File: config.mk
export PLATFORM = asap7
export DESIGN_NAME = random_seq_decode
export DESIGN_NICKNAME = d
export VERILOG_FILES = /design/src/rtl/random_seq_pkg.sv /design/src/rtl/random_seq_decode.sv
export SDC_FILE = /design/constraint.sdc
export NUM_CORES = 1
export LEC_CHECK = 0
export BUFFER_PORTS_ARGS = -buffer_cell BUFx2_ASAP7_75t_R
export CORE_AREA = 0.5 0.5 4.6 4.8
export CORNER = BC
export DETAILED_ROUTE_END_ITERATION = 10
export DIE_AREA = 0 0 5.1 5.3
export PLACE_DENSITY = 0.3
export SLEW_MARGIN = 20
export SYNTH_ARGS = -nofsm -noshare
export SYNTH_HDL_FRONTEND = slang
export SYNTH_SLANG_ARGS = --single-unit
File: constraint.sdc
# times in ps, capacitances in fF
create_clock -name vclk -period 108
set_input_delay 10.8 -clock vclk [all_inputs]
set_output_delay 10.8 -clock vclk [all_outputs]
set_load 5 [all_outputs]
File: src/rtl/random_seq_pkg.sv
// Shared definitions for the pseudo-random sequence checker: FSM states and
// the ordered code table of the 4-bit sequence counter.
package random_seq_pkg;

    typedef enum logic [1:0] {
        HUNT   = 2'd0,
        SYNC   = 2'd1,
        LOCKED = 2'd2
    } seq_state_t;

    localparam int SEQ_LEN = 8;

    // Code emitted at each sequence position, position 0 first.
    localparam logic [3:0] SEQ_CODES [SEQ_LEN] = '{
        4'b0000, 4'b1101, 4'b1011, 4'b1001,
        4'b0110, 4'b1100, 4'b0011, 4'b1111
    };

endpackage

File: src/rtl/random_seq_decode.sv
// Combinational decode of a received 4-bit code to its sequence position,
// with a flag for codes that never appear in the sequence.
module random_seq_decode
    import random_seq_pkg::*;
(
    input  logic [3:0] code,
    output logic [2:0] pos,
    output logic       legal
);

    always_comb begin
        pos   = '0;
        legal = 1'b0;
        for (int i = 0; i < SEQ_LEN; i++) begin
            if (code == SEQ_CODES[i]) begin
                pos   = 3'(i);
                legal = 1'b1;
            end
        end
    end

endmodule

File: asap7_excerpts/config.mk
# Excerpt of asap7/config.mk
# A value set with ?= is a default, which the design's own settings replace.
export DONT_USE_CELLS          = *x1p*_ASAP7* *xp*_ASAP7*
export DONT_USE_CELLS          += SDF* ICG*
export IO_PLACER_H             ?= M4
export IO_PLACER_V             ?= M5
export MIN_ROUTING_LAYER       ?= M2
export MIN_CLK_ROUTING_LAYER   ?= M4
export MAX_ROUTING_LAYER       ?= M7
File: asap7_excerpts/tech.lef
# Excerpt of asap7/lef/asap7_tech_1x_201209.lef
LAYER M2
  TYPE ROUTING ;
  DIRECTION HORIZONTAL ;
  WIDTH 0.018 ;
  PITCH 0.045 0.036 ;
END M2
LAYER M3
  TYPE ROUTING ;
  DIRECTION VERTICAL ;
  PITCH 0.036 ;
  WIDTH 0.018 ;
END M3
LAYER M4
  TYPE ROUTING ;
  DIRECTION HORIZONTAL ;
  PITCH 0.048 ;
  WIDTH 0.024 ;
END M4
LAYER M5
  TYPE ROUTING ;
  DIRECTION VERTICAL ;
  PITCH 0.048 ;
  WIDTH 0.024 ;
END M5
LAYER M6
  TYPE ROUTING ;
  DIRECTION HORIZONTAL ;
  PITCH 0.064 ;
  WIDTH 0.032 ;
END M6
LAYER M7
  TYPE ROUTING ;
  DIRECTION VERTICAL ;
  PITCH 0.064 ;
  WIDTH 0.032 ;
  TYPE ROUTING ;
  DIRECTION VERTICAL ;
END M7
# Excerpt of asap7/lef/asap7sc7p5t_28_R_1x_220121a.lef
SITE asap7sc7p5t
  CLASS CORE ;
  SIZE 0.054 BY 0.270 ;
END asap7sc7p5t
File: asap7_excerpts/setRC.tcl
# Excerpt of asap7/setRC.tcl
# Resistance in kohm and capacitance in fF, per um of wire. Final timing uses extracted values instead.
set_layer_rc -layer M2 -resistance 4.62311E-02 -capacitance 1.84542E-01
set_layer_rc -layer M3 -resistance 3.63251E-02 -capacitance 1.53955E-01
set_layer_rc -layer M4 -resistance 2.03083E-02 -capacitance 1.89434E-01
set_layer_rc -layer M5 -resistance 1.93005E-02 -capacitance 1.71593E-01
set_layer_rc -layer M6 -resistance 1.18619E-02 -capacitance 1.76146E-01
set_layer_rc -layer M7 -resistance 1.25311E-02 -capacitance 1.47030E-01
set_wire_rc -signal -resistance 3.23151E-02 -capacitance 1.73323E-01
set_wire_rc -clock -resistance 5.13971E-02 -capacitance 1.44549E-01
File: asap7_excerpts/cells.lib
/* Excerpt of the cell library that the flow read, with its values unchanged. Cells: for some kinds
   of gate, the type with the most instances after synthesis of run 1. It also covers part of the
   worst setup path after synthesis of run 1. Delay tables are given for some arcs of that path, cut
   to the rows and columns near its slews and loads. Where several tables fit an arc's edges, the
   slowest sets its delay; tables that set no delay on this path are left out. Further tables are
   examples, with their first few index points only. All files have the units and conditions of the
   first. Everything else is left out. */
/* asap7/lib/NLDM/asap7sc7p5t_INVBUF_RVT_FF_nldm_220122.lib.gz */
library (asap7sc7p5t_INVBUF_RVT_FF_nldm_211120) {
  delay_model : table_lookup;
  capacitive_load_unit (1,ff);
  leakage_power_unit : "1pW";
  time_unit : "1ps";
  voltage_unit : "1V";
  nom_temperature : 0;
  nom_voltage : 0.77;
  operating_conditions (PVT_0P77V_0C) {
    process : 1;
    temperature : 0;
    voltage : 0.77;
  }
  lu_table_template (delay_template_7x7_x1) {
    variable_1 : input_net_transition;
    variable_2 : total_output_net_capacitance;
  }
  cell (BUFx6f_ASAP7_75t_R) {
    area : 0.1458;
    pin (Y) {
      direction : output;
      function : "A";
      max_capacitance : 184.32;
      timing () {
        related_pin : "A";
        timing_sense : positive_unate;
        timing_type : combinational;
        cell_fall (delay_template_7x7_x1) {
          index_1 ("5, 10, 20");
          index_2 ("2.88, 5.76, 11.52");
          values ( \
            "11.6621, 13.293, 16.0337", \
            "13.3651, 14.9841, 17.745", \
            "16.4406, 18.0847, 20.795" \
          );
        }
      }
    }
    pin (A) {
      direction : input;
      capacitance : 1.33316;
    }
  }
}
/* asap7/lib/NLDM/asap7sc7p5t_OA_RVT_FF_nldm_211120.lib.gz */
library (asap7sc7p5t_OA_RVT_FF_nldm_211120) {
  lu_table_template (delay_template_7x7_x1) {
    variable_1 : input_net_transition;
    variable_2 : total_output_net_capacitance;
  }
  cell (OA211x2_ASAP7_75t_R) {
    area : 0.11664;
    pin (Y) {
      direction : output;
      function : "(A1 * B * C) + (A2 * B * C)";
      max_capacitance : 92.16;
      timing () {
        related_pin : "A1";
        timing_sense : positive_unate;
        timing_type : combinational;
        cell_fall (delay_template_7x7_x1) {
          index_1 ("5, 10");
          index_2 ("1.44, 2.88, 5.76");
          values ( \
            "22.3442, 25.1284, 29.6738", \
            "23.382, 26.1797, 30.7215" \
          );
        }
      }
    }
    pin (A1) {
      direction : input;
      capacitance : 0.541166;
    }
    pin (A2) {
      direction : input;
      capacitance : 0.570419;
    }
    pin (B) {
      direction : input;
      capacitance : 0.437017;
    }
    pin (C) {
      direction : input;
      capacitance : 0.447261;
    }
  }
  cell (OA21x2_ASAP7_75t_R) {
    area : 0.10206;
    pin (Y) {
      direction : output;
      function : "(A1 * B) + (A2 * B)";
      max_capacitance : 92.16;
      timing () {
        related_pin : "B";
        timing_sense : positive_unate;
        timing_type : combinational;
        when : "(A1 * A2)";
        cell_fall (delay_template_7x7_x1) {
          index_1 ("5, 10");
          index_2 ("1.44, 2.88");
          values ( \
            "12.4677, 14.5516", \
            "14.1352, 16.1933" \
          );
        }
      }
    }
    pin (A1) {
      direction : input;
      capacitance : 0.618357;
    }
    pin (A2) {
      direction : input;
      capacitance : 0.64849;
    }
    pin (B) {
      direction : input;
      capacitance : 0.636321;
    }
  }
}
/* asap7/lib/NLDM/asap7sc7p5t_SIMPLE_RVT_FF_nldm_211120.lib.gz */
library (asap7sc7p5t_SIMPLE_RVT_FF_nldm_250407) {
  lu_table_template (delay_template_7x7) {
    variable_1 : input_net_transition;
    variable_2 : total_output_net_capacitance;
  }
  power_lut_template (power_template_7x7) {
    variable_1 : input_transition_time;
    variable_2 : total_output_net_capacitance;
  }
  cell (AND4x2_ASAP7_75t_R) {
    area : 0.11664;
    cell_leakage_power : 82.5272;
    leakage_power () {
      value : 82.5272;
    }
    pin (Y) {
      direction : output;
      function : "(A * B * C * D)";
      max_capacitance : 92.16;
      internal_power () {
        related_pin : "D";
        rise_power (power_template_7x7) {
          index_1 ("5, 10");
          index_2 ("1.44, 2.88, 5.76");
          values ( \
            "0.561592, 0.563484, 0.576437", \
            "0.553433, 0.555714, 0.568736" \
          );
        }
      }
    }
    pin (A) {
      direction : input;
      capacitance : 0.656848;
    }
    pin (B) {
      direction : input;
      capacitance : 0.613642;
    }
    pin (C) {
      direction : input;
      capacitance : 0.611367;
    }
    pin (D) {
      direction : input;
      capacitance : 0.629098;
    }
  }
  cell (MAJx2_ASAP7_75t_R) {
    area : 0.13122;
    cell_leakage_power : 132.383;
    leakage_power () {
      value : 132.383;
    }
    pin (Y) {
      direction : output;
      function : "(A * B) + (A * C) + (B * C)";
      max_capacitance : 92.16;
      internal_power () {
        related_pin : "C";
        rise_power (power_template_7x7) {
          index_1 ("5, 10, 20");
          index_2 ("1.44, 2.88");
          values ( \
            "0.554146, 0.568309", \
            "0.546772, 0.561191", \
            "0.539032, 0.551491" \
          );
        }
      }
    }
    pin (A) {
      direction : input;
      capacitance : 0.660089;
    }
    pin (B) {
      direction : input;
      capacitance : 1.2507;
    }
    pin (C) {
      direction : input;
      capacitance : 1.07706;
    }
  }
  cell (OR3x2_ASAP7_75t_R) {
    area : 0.10206;
    cell_leakage_power : 115.896;
    leakage_power () {
      value : 115.896;
    }
    pin (Y) {
      direction : output;
      function : "(A) + (B) + (C)";
      max_capacitance : 92.16;
      timing () {
        related_pin : "B";
        timing_sense : positive_unate;
        timing_type : combinational;
        cell_fall (delay_template_7x7) {
          index_1 ("5, 10");
          index_2 ("2.88, 5.76");
          values ( \
            "26.8267, 31.5432", \
            "27.8852, 32.607" \
          );
        }
      }
    }
    pin (A) {
      direction : input;
      capacitance : 0.654571;
    }
    pin (B) {
      direction : input;
      capacitance : 0.613134;
    }
    pin (C) {
      direction : input;
      capacitance : 0.643408;
    }
  }
}
# ---- After elaboration in Yosys (flattened, before gate mapping)
# Cells that the tools add are included.
dict set report word_totals {
  reg_bits 0
  in_bits 4
  out_inout_bits 4
}
dict set report classes {
  eq_ne 7
  n_mux 15
  reduce_logical 1
}
# cell count
set op_table {}
lappend op_table {{== test 4 bit (second input constant)} 5}
lappend op_table {{2-to-1 mux 3 bit} 6}
lappend op_table {{2-to-1 mux 1 bit} 9}
lappend op_table {{== test 4 x 2 -> 1 bit (second input constant)} 1}
lappend op_table {{== test 4 x 3 -> 1 bit (second input constant)} 1}
lappend op_table {{logical NOT 4 bit} 1}

# ---- Depth between registers and ports, before layout
# Gate-level depths: netlist of run 1.
dict set report logic_depth {
  depth_word 9
  depth_mapped 5
  ltp_nobuf 4
}

# ---- Least setup slack after synthesis of run 1
# No wires, ideal clock.
dict set report synth_path {
  path_kind {input -> output}
  startpoint {input code[3]}
  endpoint {output pos[2]}
  t_arrival_ps 87.1
  required_ps 97.2
  slack_ps 10.1
  cell_stages 4
  path_buffers 1
  path_cell_list {BUFx6f -> OA211x2 -> OA21x2 -> OR3x2}
}
dict set report synth_between {
  elab_chain_len 6
  word_cells_on_any_way 10
}
# element line
set synth_lines {}
lappend synth_lines {{from (decl)} random_seq_decode.sv:6} ;# input logic [3:0] code,
lappend synth_lines {{== test 4 bit} random_seq_decode.sv:15} ;# if (code == SEQ_CODES[i]) begin
lappend synth_lines {{2-to-1 mux 3 bit (4 in series)} random_seq_decode.sv:15}
lappend synth_lines {{2-to-1 mux 3 bit *} random_seq_decode.sv:15}
lappend synth_lines {{to (decl)} random_seq_decode.sv:7} ;# output logic [2:0] pos,
# Every way passes the cells marked *; elsewhere a longest branch is shown, timed or not.

# ---- Worst setup path in the final report of run 1
dict set report layout_path {
  startpoint {input code[2]}
  endpoint {output pos[2]}
}
# Same word-level chain as after synthesis.

# ---- Cells and area after synthesis of run 1, for the excerpt's cell types
# cell count area_um2
set synth_cells_by_type {}
lappend synth_cells_by_type {MAJx2 2 0.262}
lappend synth_cells_by_type {AND4x2 2 0.233}
lappend synth_cells_by_type {OR3x2 2 0.204}
lappend synth_cells_by_type {BUFx6f 1 0.146}
lappend synth_cells_by_type {OA211x2 1 0.117}
lappend synth_cells_by_type {OA21x2 1 0.102}
lappend synth_cells_by_type {{types not in the excerpt (9)} 11 0.933}
lappend synth_cells_by_type {{all cells} 20 1.997}

# ---- Worst setup path after synthesis of run 1, arc by arc
# No wires, ideal clock.
dict set report synth_launch {
  path_kind {input -> output}
  input_arrival_ps 10.8
}
# cell pins edges input_slew_ps load_cap_fF arc_delay_ps t_out_ps
set synth_arcs {}
lappend synth_arcs {BUFx6f A->Y fall->fall 0.0 5.86 11.7 22.5}
lappend synth_arcs {OA211x2 A1->Y fall->fall 8.3 0.63 21.5 43.9}
lappend synth_arcs {OA21x2 B->Y fall->fall 9.2 0.61 12.7 56.6}
lappend synth_arcs {OR3x2 B->Y fall->fall 6.1 5.00 30.5 87.1}
dict set report synth_path_end {
  t_arrival_ps 87.1
  required_ps 97.2
  slack_ps 10.1
}

==> run_results.csv, run 1 <==
group,metric,value,unit
clock_tree,ctsHoldBuffers,0,
sta,max_freq,9150,MHz
critical_path,startpoint,"code[2]",
sta,setup_viol,1,
global_routing,gr-total-overflow,0,
finish,final_cells,65,
floorplanning,ios,8,
yosys,synth_cell_types,15,
pwr,vdd_ir_drop_max,0.00241,V
critical_path,critPathKind,"input port to output port",
detailed_routing,wl_m3,22,um
floorplanning,fp.coreArea,16.4,sq um
critical_path,cp_top_family,"compound AO/OA/AOI/OAI gates",
detailed_routing,first_pass_iters,2,
pwr,p_leak,0.00324,uW
yosys,syn_area_per_cell,0.0999,sq um
detailed_routing,ant_nets,0,
detailed_routing,m2Wirelength,19,um
critical_path,cp_num_cells,5,
min_path,hold_depth,5,
floorplanning,start_util,12.2,%
finish,fin_util,28.9,%
pwr,powerDensity,12900,nW/um^2
sta,slew_headroom,94.0,%
finish,final_common_cell,"BUFx3",
sta,tightestPinTransition,19.0,ps
floorplanning,die_area,27.0,sq um
sta,min_period,109,ps
yosys,synth_warnings,1,
finish,regArea,0,sq um
finish,syn_to_final_growth,137,%
yosys,synth_compound_area_share,23.4,%
yosys,syn_inst,20,
critical_path,crit_fanout,5,
yosys,yosysSeqAreaShare,0,%
yosys,synthSimpleGateAreaFrac,45.3,%
floorplanning,die_h,5.30,um
yosys,synth_area,2.00,sq um
sta,fin_ws,-1.25,ps
critical_path,critical_path.cell_chain,"BUFx12f > OA211x2 > OA21x2 > OR3x2 > BUFx6f",
yosys,synth_comb_area_leader,"simple AND/OR/NAND/NOR gates",
yosys,synth-adder-area-share,13.1,%
critical_path,cp_data_arrival_time,98,ps
yosys,syn_nets,24,
place,place_congestion,0.472,
min_path,hold_path_startpoint,"code[3]",
finish,seq_cells,0,
global_routing,grt_max_degree,6,
sta,period_share,101,%
sta,drv_slew,0,
place,io_buffer_count,8,
detailed_routing,routedWlPerCell,0.754,um
finish,num_antenna_cells,0,
detailed_routing,routed_wl,49,um
finish,layout_common_cells,"8 x BUFx3, 4 x BUFx6f",
critical_path,critPathRequiredTime,97,ps
global_routing,grt_use_total,2.30,%
run_status,violations,"setup timing",
run,max-cap-violations,0,
place,hpwl,45,um
global_routing,grt_pass1_wl,82,um
min_path,min_path_type,"input port to output port",
floorplanning,fp.dieW,5.10,um
critical_path,start_kind,"input port",
sta,hold_viol,0,
detailed_routing,wl_m4,7,um
finish,nClkBuffers,0,
critical_path,slowest_delay,26,ps
detailed_routing,vias_per_cell,3.42,
detailed_routing,via_count,222,
finish,finalNetCount,41,
global_routing,first_global_vias,214,
critical_path,cp_slowest_cell,"OA211x2",
min_path,min_to,"pos[2]",
floorplanning,rows,15,
detailed_routing,drc_errors,0,
finish,final_layout_size_suffix_gt1_share,88.6,%
place,dp.cells,65,
run_status,run_status,"finished with violations",
sta,rsz0062_at_grt,"true",
finish,nFillCells,81,
critical_path,critPathCaptureType,"output port",
place,post-place-ws,-14.1,ps
critical_path,critPathBufInv,2,
detailed_routing,drtIter0Drc,3,
yosys,synth_xor_area_share,0,%
## tightest hold or removal path, cell delays in order
cell	delay, ps
BUFx6f	11
INVx3	5
OA21x2	14
OR3x2	11
BUFx6f	13
## metal layers
layer | part of all wire, % | vias up | GRT usage (%)
M1 | - | 103 | -
M2 | 39 | 108 | 5.30
M3 | 45 | 10 | 5.02
M4 | 14 | 1 | 0.708
M5 | 0 | 0 | 0
M6 | 0 | 0 | 0
M7 | 0 | - | 0
## cells by family (layout without fill, tap and decap cells)
group                      count (synthesis)  after routing
buffers and inverters                      5             20
and+or+nand+nor                            9              9
adders and majority gates                  2              2
AOI/OAI and AO/OA                          4              4
## through the flow
| stage | power [uW] | setup TNS (ps) | hold slack [ps] | instance area (sq um) |
|---|---|---|---|---|
| 6_report | 60.9 | -1.25 | 75.5 | 4.74 |
| 3_5_place_dp | 48.1 | -36.7 | 82.5 | 4.01 |
| 2_1_floorplan | 28.1 | 0 | 39.8 | 2.00 |
| 4_1_cts | 60.4 | -1.01 | 75.5 | 4.69 |
| 3_3_place_gp | 48.1 | -38.1 | 82.8 | 4.01 |
| 5_1_grt | 62.6 | -2.47 | 76.7 | 4.74 |
## cell usage after synthesis
cell type  count  area (sq um)
NAND2x1        1        0.0875
AND4x2         2         0.233
AO21x1         1        0.0875
INVx1          2        0.0875
INVx2          1        0.0583
OA21x2         1         0.102
MAJx2          2         0.262
OR3x2          2         0.204
AND3x1         1        0.0875
AO221x2        1         0.160
INVx3          1        0.0729
OR4x2          1         0.117
BUFx6f         1         0.146
OA211x2        1         0.117
AND2x2         2         0.175
## final cells by class
| class | instances | area [sq um] | area share (%) |
|---|---|---|---|
| multi-input combinational | 15 | 1.63 | 34.5 |
| timing repair buffer | 16 | 1.95 | 41.2 |
| inverter | 4 | 0.277 | 5.85 |
| tap | 30 | 0.875 | 18.5 |
## power breakdown
| part | internal, uW | leakage (uW) | switching (uW) |
|---|---|---|---|
| clock | 0 | 0 | 0 |
| combinational | 36.7 | 0.00324 | 24.2 |
| sequential | 0 | 0 | 0 |
| total | 36.7 | 0.00324 | 24.2 |
## timing repair
| item | 4_1_cts | 5_1_grt |
|---|---|---|
| cloned | 0 | 0 |
| pin swaps | 4 | 1 |
| gates resized for setup | 22 | 2 |
| setup buffers | 0 | 0 |
| setup endpoints to repair | 4 | 2 |
## how the worst max path moves through the flow
stage	end	slack [ps]
2_1_floorplan	pos[2]	10
3_3_place_gp	pos[2]	-15
3_5_place_dp	pos[2]	-14
4_1_cts	pos[2]	-1
5_1_grt	pos[2]	-2
6_report	pos[2]	-1
Power figures use the tool's default switching activity.
==> inputs of run 2 (changes only) <==
==> constraint.sdc (replaced) <==
# times in ps, capacitances in fF
create_clock -name vclk -period 108
set_input_delay 21.6 -clock vclk [all_inputs]
set_output_delay 21.6 -clock vclk [all_outputs]
set_load 5 [all_outputs]
==> run 2 against run 1 <==
  * The flow still finishes with violations (setup timing)
  * Critical path type unchanged
  * Sequential share of layout area is the same
  * Critical path depth grew 1
  * Worst setup slack lost 23 ps
  * Via count grew 5.4%
  * Largest power group unchanged
  * First-iteration DRC count shrank 100%
  * Maximum frequency shrank 18%
  * Combinational power grew 13%
  * Global-route usage shrank 0.18 points
  * Wire length shrank 4.1%
  * Worst hold slack gained 17 ps
  * Non-clock buffer count shrank 1
==> run_results.csv, run 2 (same netlist as run 1, synthesis figures left out) <==
group,metric,value,unit
run_status,run_status,"finished with violations",
run_status,violations,"setup timing",
critical_path,cp-endpoint,"pos[2]",
global_routing,grt_pass1_wl,76,um
critical_path,critPathRequiredTime,86,ps
critical_path,cp_data_arrival_time,111,ps
detailed_routing,ant_nets,0,
place,io_buffer_count,8,
place,post-place-ws,-35.7,ps
critical_path,cp_num_cells,6,
finish,finalNetCount,40,
finish,nFillCells,90,
detailed_routing,routedWlPerCell,0.734,um
critical_path,critPathKind,"input port to output port",
global_routing,grt_use_total,2.13,%
floorplanning,rows,15,
pwr,p_leak,0.00383,uW
finish,layout_common_cells,"7 x BUFx6f, 5 x BUFx3, 3 x BUFx12f",
sta,tightestPinTransition,11.1,ps
finish,syn_to_final_growth,159,%
sta,rsz0062_at_grt,"true",
critical_path,startpoint,"code[0]",
critical_path,slowest_delay,24,ps
global_routing,gr-total-overflow,0,
floorplanning,die_area,27.0,sq um
detailed_routing,drtIter0Drc,0,
pwr,powerDensity,13300,nW/um^2
finish,final_cells,64,
place,hpwl,42.3,um
sta,hold_viol,0,
critical_path,critPathBufInv,3,
place,dp.cells,63,
sta,hold-worst-slack,93.0,ps
place,post_dp_cell_area,3.83,sq um
finish,nClkBuffers,0,
detailed_routing,drc_errors,0,
global_routing,first_global_vias,226,
detailed_routing,vias_per_cell,3.66,
critical_path,critPathCaptureType,"output port",
floorplanning,fp.coreArea,16.4,sq um
min_path,min_path_type,"input port to output port",
place,place_congestion,0.472,
critical_path,critical_path.cell_chain,"BUFx12f > INVx4 > OA211x2 > OA21x2 > OR3x2 > BUFx6f",
pwr,vdd_ir_drop_max,0.00216,V
finish,regArea,0,sq um
critical_path,cp_top_family,"compound AO/OA/AOI/OAI gates",
sta,fin_ws,-24.5,ps
floorplanning,ios,8,
finish,final_common_cell,"BUFx6f",
critical_path,crit_fanout,4,
sta,setup_viol,4,
floorplanning,fp.dieW,5.10,um
detailed_routing,routed_wl,47,um
sta,period_share,123,%
floorplanning,start_util,12.2,%
finish,final_area,5.18,sq um
sta,drv_slew,0,
sta,min_period,133,ps
finish,multiInputGateArea,1.75,sq um
sta,max_freq,7550,MHz
finish,seq_cells,0,
detailed_routing,via_count,234,
floorplanning,die_h,5.30,um
critical_path,cp_slowest_cell,"OR3x2",
finish,final_layout_size_suffix_gt1_share,91.2,%
detailed_routing,first_pass_iters,1,
global_routing,grt_max_degree,7,
sta,slew_headroom,96.5,%
run,max-cap-violations,0,
finish,num_antenna_cells,0,
critical_path,start_kind,"input port",
## run 2: where the power goes
| part | internal [uW] | switching (uW) |
|---|---|---|
| clock network | 0 | 0 |
| logic | 43.0 | 25.7 |
| registers | 0 | 0 |
| total | 43.0 | 25.7 |
## run 2: how the worst min path moves through the flow
stage                        from  endpoint  slack, ps  cells after the start
after detailed placement  code[2]     legal         97                      3
after global routing      code[0]    pos[1]         94                      4
after CTS                 code[0]    pos[1]         93                      4
final                     code[0]    pos[1]         93                      4
after floorplan           code[0]    pos[1]         61                      1
after global placement    code[2]     legal         98                      3
## run 2: stage by stage
step | total power [uW] | setup TNS, ps | utilization, %
6_report | 68.8 | -60.5 | 31.6
5_1_grt | 70.7 | -66.4 | 31.6
4_1_cts | 67.5 | -59.3 | 30.9
3_5_place_dp | 45.9 | -129 | 23.4
3_3_place_gp | 46.0 | -129 | 23.4
2_1_floorplan | 29.6 | -16.2 | -
## run 2: worst min-delay path: stages
cell and delay (ps):
BUFx12f 10, BUFx3 13, AND2x4 13, BUFx6f 13
## run 2: metal layers
layer	up-vias	GRT usage (%)	routed length (um)
M7	-	0	0
M6	0	0	0
M5	0	0.166	1
M4	2	0.177	5
M3	15	4.90	24
M2	116	4.82	16
M1	101	-	-
## run 2: area by class of cell
class	count	share of cell area [%]
Inverter	4	5.92
Timing Repair Buffer	15	43.4
Multi-Input combinational cell	15	33.8
Tap cell	30	16.9
## run 2: what timing repair did
item	in CTS	in global routing
endpoints found under the hold margin	0	0
setup buffers	1	0
setup endpoints to repair	4	4
hold buffers	0	0
pin swaps	4	1
resized for setup	33	3
==> inputs of run 3 (changes only) <==
==> constraint.sdc (replaced) <==
# times in ps, capacitances in fF
create_clock -name vclk -period 108
set_input_delay 16.2 -clock vclk [all_inputs]
set_output_delay 16.2 -clock vclk [all_outputs]
set_load 5 [all_outputs]
==> run 3 against run 2 <==
  * The run still ends with setup timing unresolved
  * Final area grew 2.8%
  * Count of clock-buffer cells in the layout unchanged
  * Sequential cell count unchanged
  * Sequential share of layout area unchanged
  * Die area stayed put
  * Combinational power grew 3%
  * Largest cell class unchanged
  * Global-route usage rose by 0.53 points
  * Critical path type unchanged
  * Worst hold slack lost 12 ps
==> run_results.csv, run 3 (same netlist as run 1, synthesis figures left out) <==
group,metric,value,unit
pwr,p_leak,0.00396,uW
detailed_routing,routed_wl,54,um
sta,drv_slew,0,
critical_path,crit_fanout,5,
detailed_routing,drc_errors,0,
detailed_routing,ant_nets,0,
detailed_routing,vias_per_cell,3.52,
sta,max_freq,8270,MHz
finish,final_layout_size_suffix_gt1_share,91.4,%
floorplanning,ios,8,
detailed_routing,wl_m4,5,um
place,io_buffer_count,8,
sta,slew_headroom,96.5,%
detailed_routing,drtIter0Drc,3,
finish,nClkBuffers,0,
global_routing,grt_use_total,2.66,%
detailed_routing,wl_m3,28,um
run,max-cap-violations,0,
finish,final_common_cell,"BUFx3",
sta,rsz0062_at_grt,"true",
critical_path,critPathRequiredTime,92,ps
global_routing,first_global_vias,241,
detailed_routing,m2Wirelength,19,um
finish,finalNetCount,41,
sta,setup_tns,-20.0,ps
sta,hold_viol,0,
critical_path,cp_data_arrival_time,105,ps
run_status,run_status,"finished with violations",
floorplanning,fp.coreArea,16.4,sq um
sta,setup_viol,3,
place,place_congestion,0.472,
place,hpwl,44.7,um
sta,min_period,121,ps
detailed_routing,routedWlPerCell,0.831,um
floorplanning,fp.dieW,5.10,um
run_status,violations,"setup timing",
detailed_routing,first_pass_iters,2,
detailed_routing,via_count,229,
critical_path,critPathCaptureType,"output port",
global_routing,grt_max_degree,6,
finish,syn_to_final_growth,166,%
place,post-place-ws,-24.0,ps
pwr,powerDensity,13300,nW/um^2
finish,num_antenna_cells,0,
global_routing,gr-total-overflow,0,
critical_path,critPathKind,"input port to output port",
global_routing,grt_pass1_wl,94,um
min_path,min_path_type,"input port to output port",
critical_path,cp-endpoint,"pos[2]",
floorplanning,start_util,12.2,%
critical_path,startpoint,"code[1]",
sta,tightestPinTransition,11.1,ps
finish,seq_cells,0,
floorplanning,rows,15,
finish,layout_common_cells,"7 x BUFx3, 5 x BUFx6f, 4 x BUFx12f",
sta,fin_ws,-12.9,ps
critical_path,start_kind,"input port",
pwr,vdd_ir_drop_max,0.00218,V
finish,regArea,0,sq um
sta,period_share,112,%
floorplanning,die_area,27.0,sq um
floorplanning,die_h,5.30,um
[run 3: changes by cell type in the layout (fill, tap and decap cells not counted)]
cell / delta
BUFx12f: +1
BUFx3: +2
BUFx6f: -2
INVx3: +1
INVx4: -2
INVx5: +1
[run 3: critical path, stage by stage]
cell and delay [ps]:
BUFx12f 10, OA211x2 26, OA21x2 13, OR3x2 23, BUFx6f 14
[run 3: layer usage]
metal  share of wire [%]  track usage, %  up-vias
M7                     0               0        -
M6                     0               0        0
M5                     0               0        0
M4                   9.3           0.708        1
M3                    52            6.00        8
M2                    35            5.94      117
M1                     -               -      103
[run 3: final cells by class]
cell class         instances  area, sq um
fillers                   87         11.1
repair buffers            16         2.39
multi-input cells         15         1.75
well taps                 30        0.875
inverters                  4        0.306
[run 3: per-stage QoR]
stage	power, uW	hold slack (ps)	instances	utilization [%]	cell area [sq um]
finish	70.8	81.4	65	32.4	5.32
global route	73.2	83.1	65	32.4	5.32
CTS	67.6	81.2	65	31.0	5.09
detailed placement	48.2	93.6	65	24.4	4.01
global placement	48.1	93.9	65	24.4	4.01
floorplan	28.0	50.6	20	-	2.00
[run 3: where the power goes]
group / switching [uW] / total [uW] / leakage (uW) / internal (uW)
Combinational: 26.1 / 70.8 / 0.00396 / 44.8
Clock: 0 / 0 / 0 / 0
Sequential: 0 / 0 / 0 / 0
[run 3: repair_timing]
item,4_1_cts,5_1_grt
gates cloned,0,0
pin swaps,4,5
gates resized for setup,34,3
setup buffers,0,0
setup endpoints to repair,4,4
hold buffers,0,0
[run 3: how the worst min path moves through the flow]
stage,from,to,cells past startpoint
2_1_floorplan,code[0],pos[1],1
3_3_place_gp,code[3],pos[0],4
3_5_place_dp,code[0],pos[1],4
4_1_cts,code[3],pos[0],4
5_1_grt,code[3],pos[0],4
6_report,code[3],pos[0],4
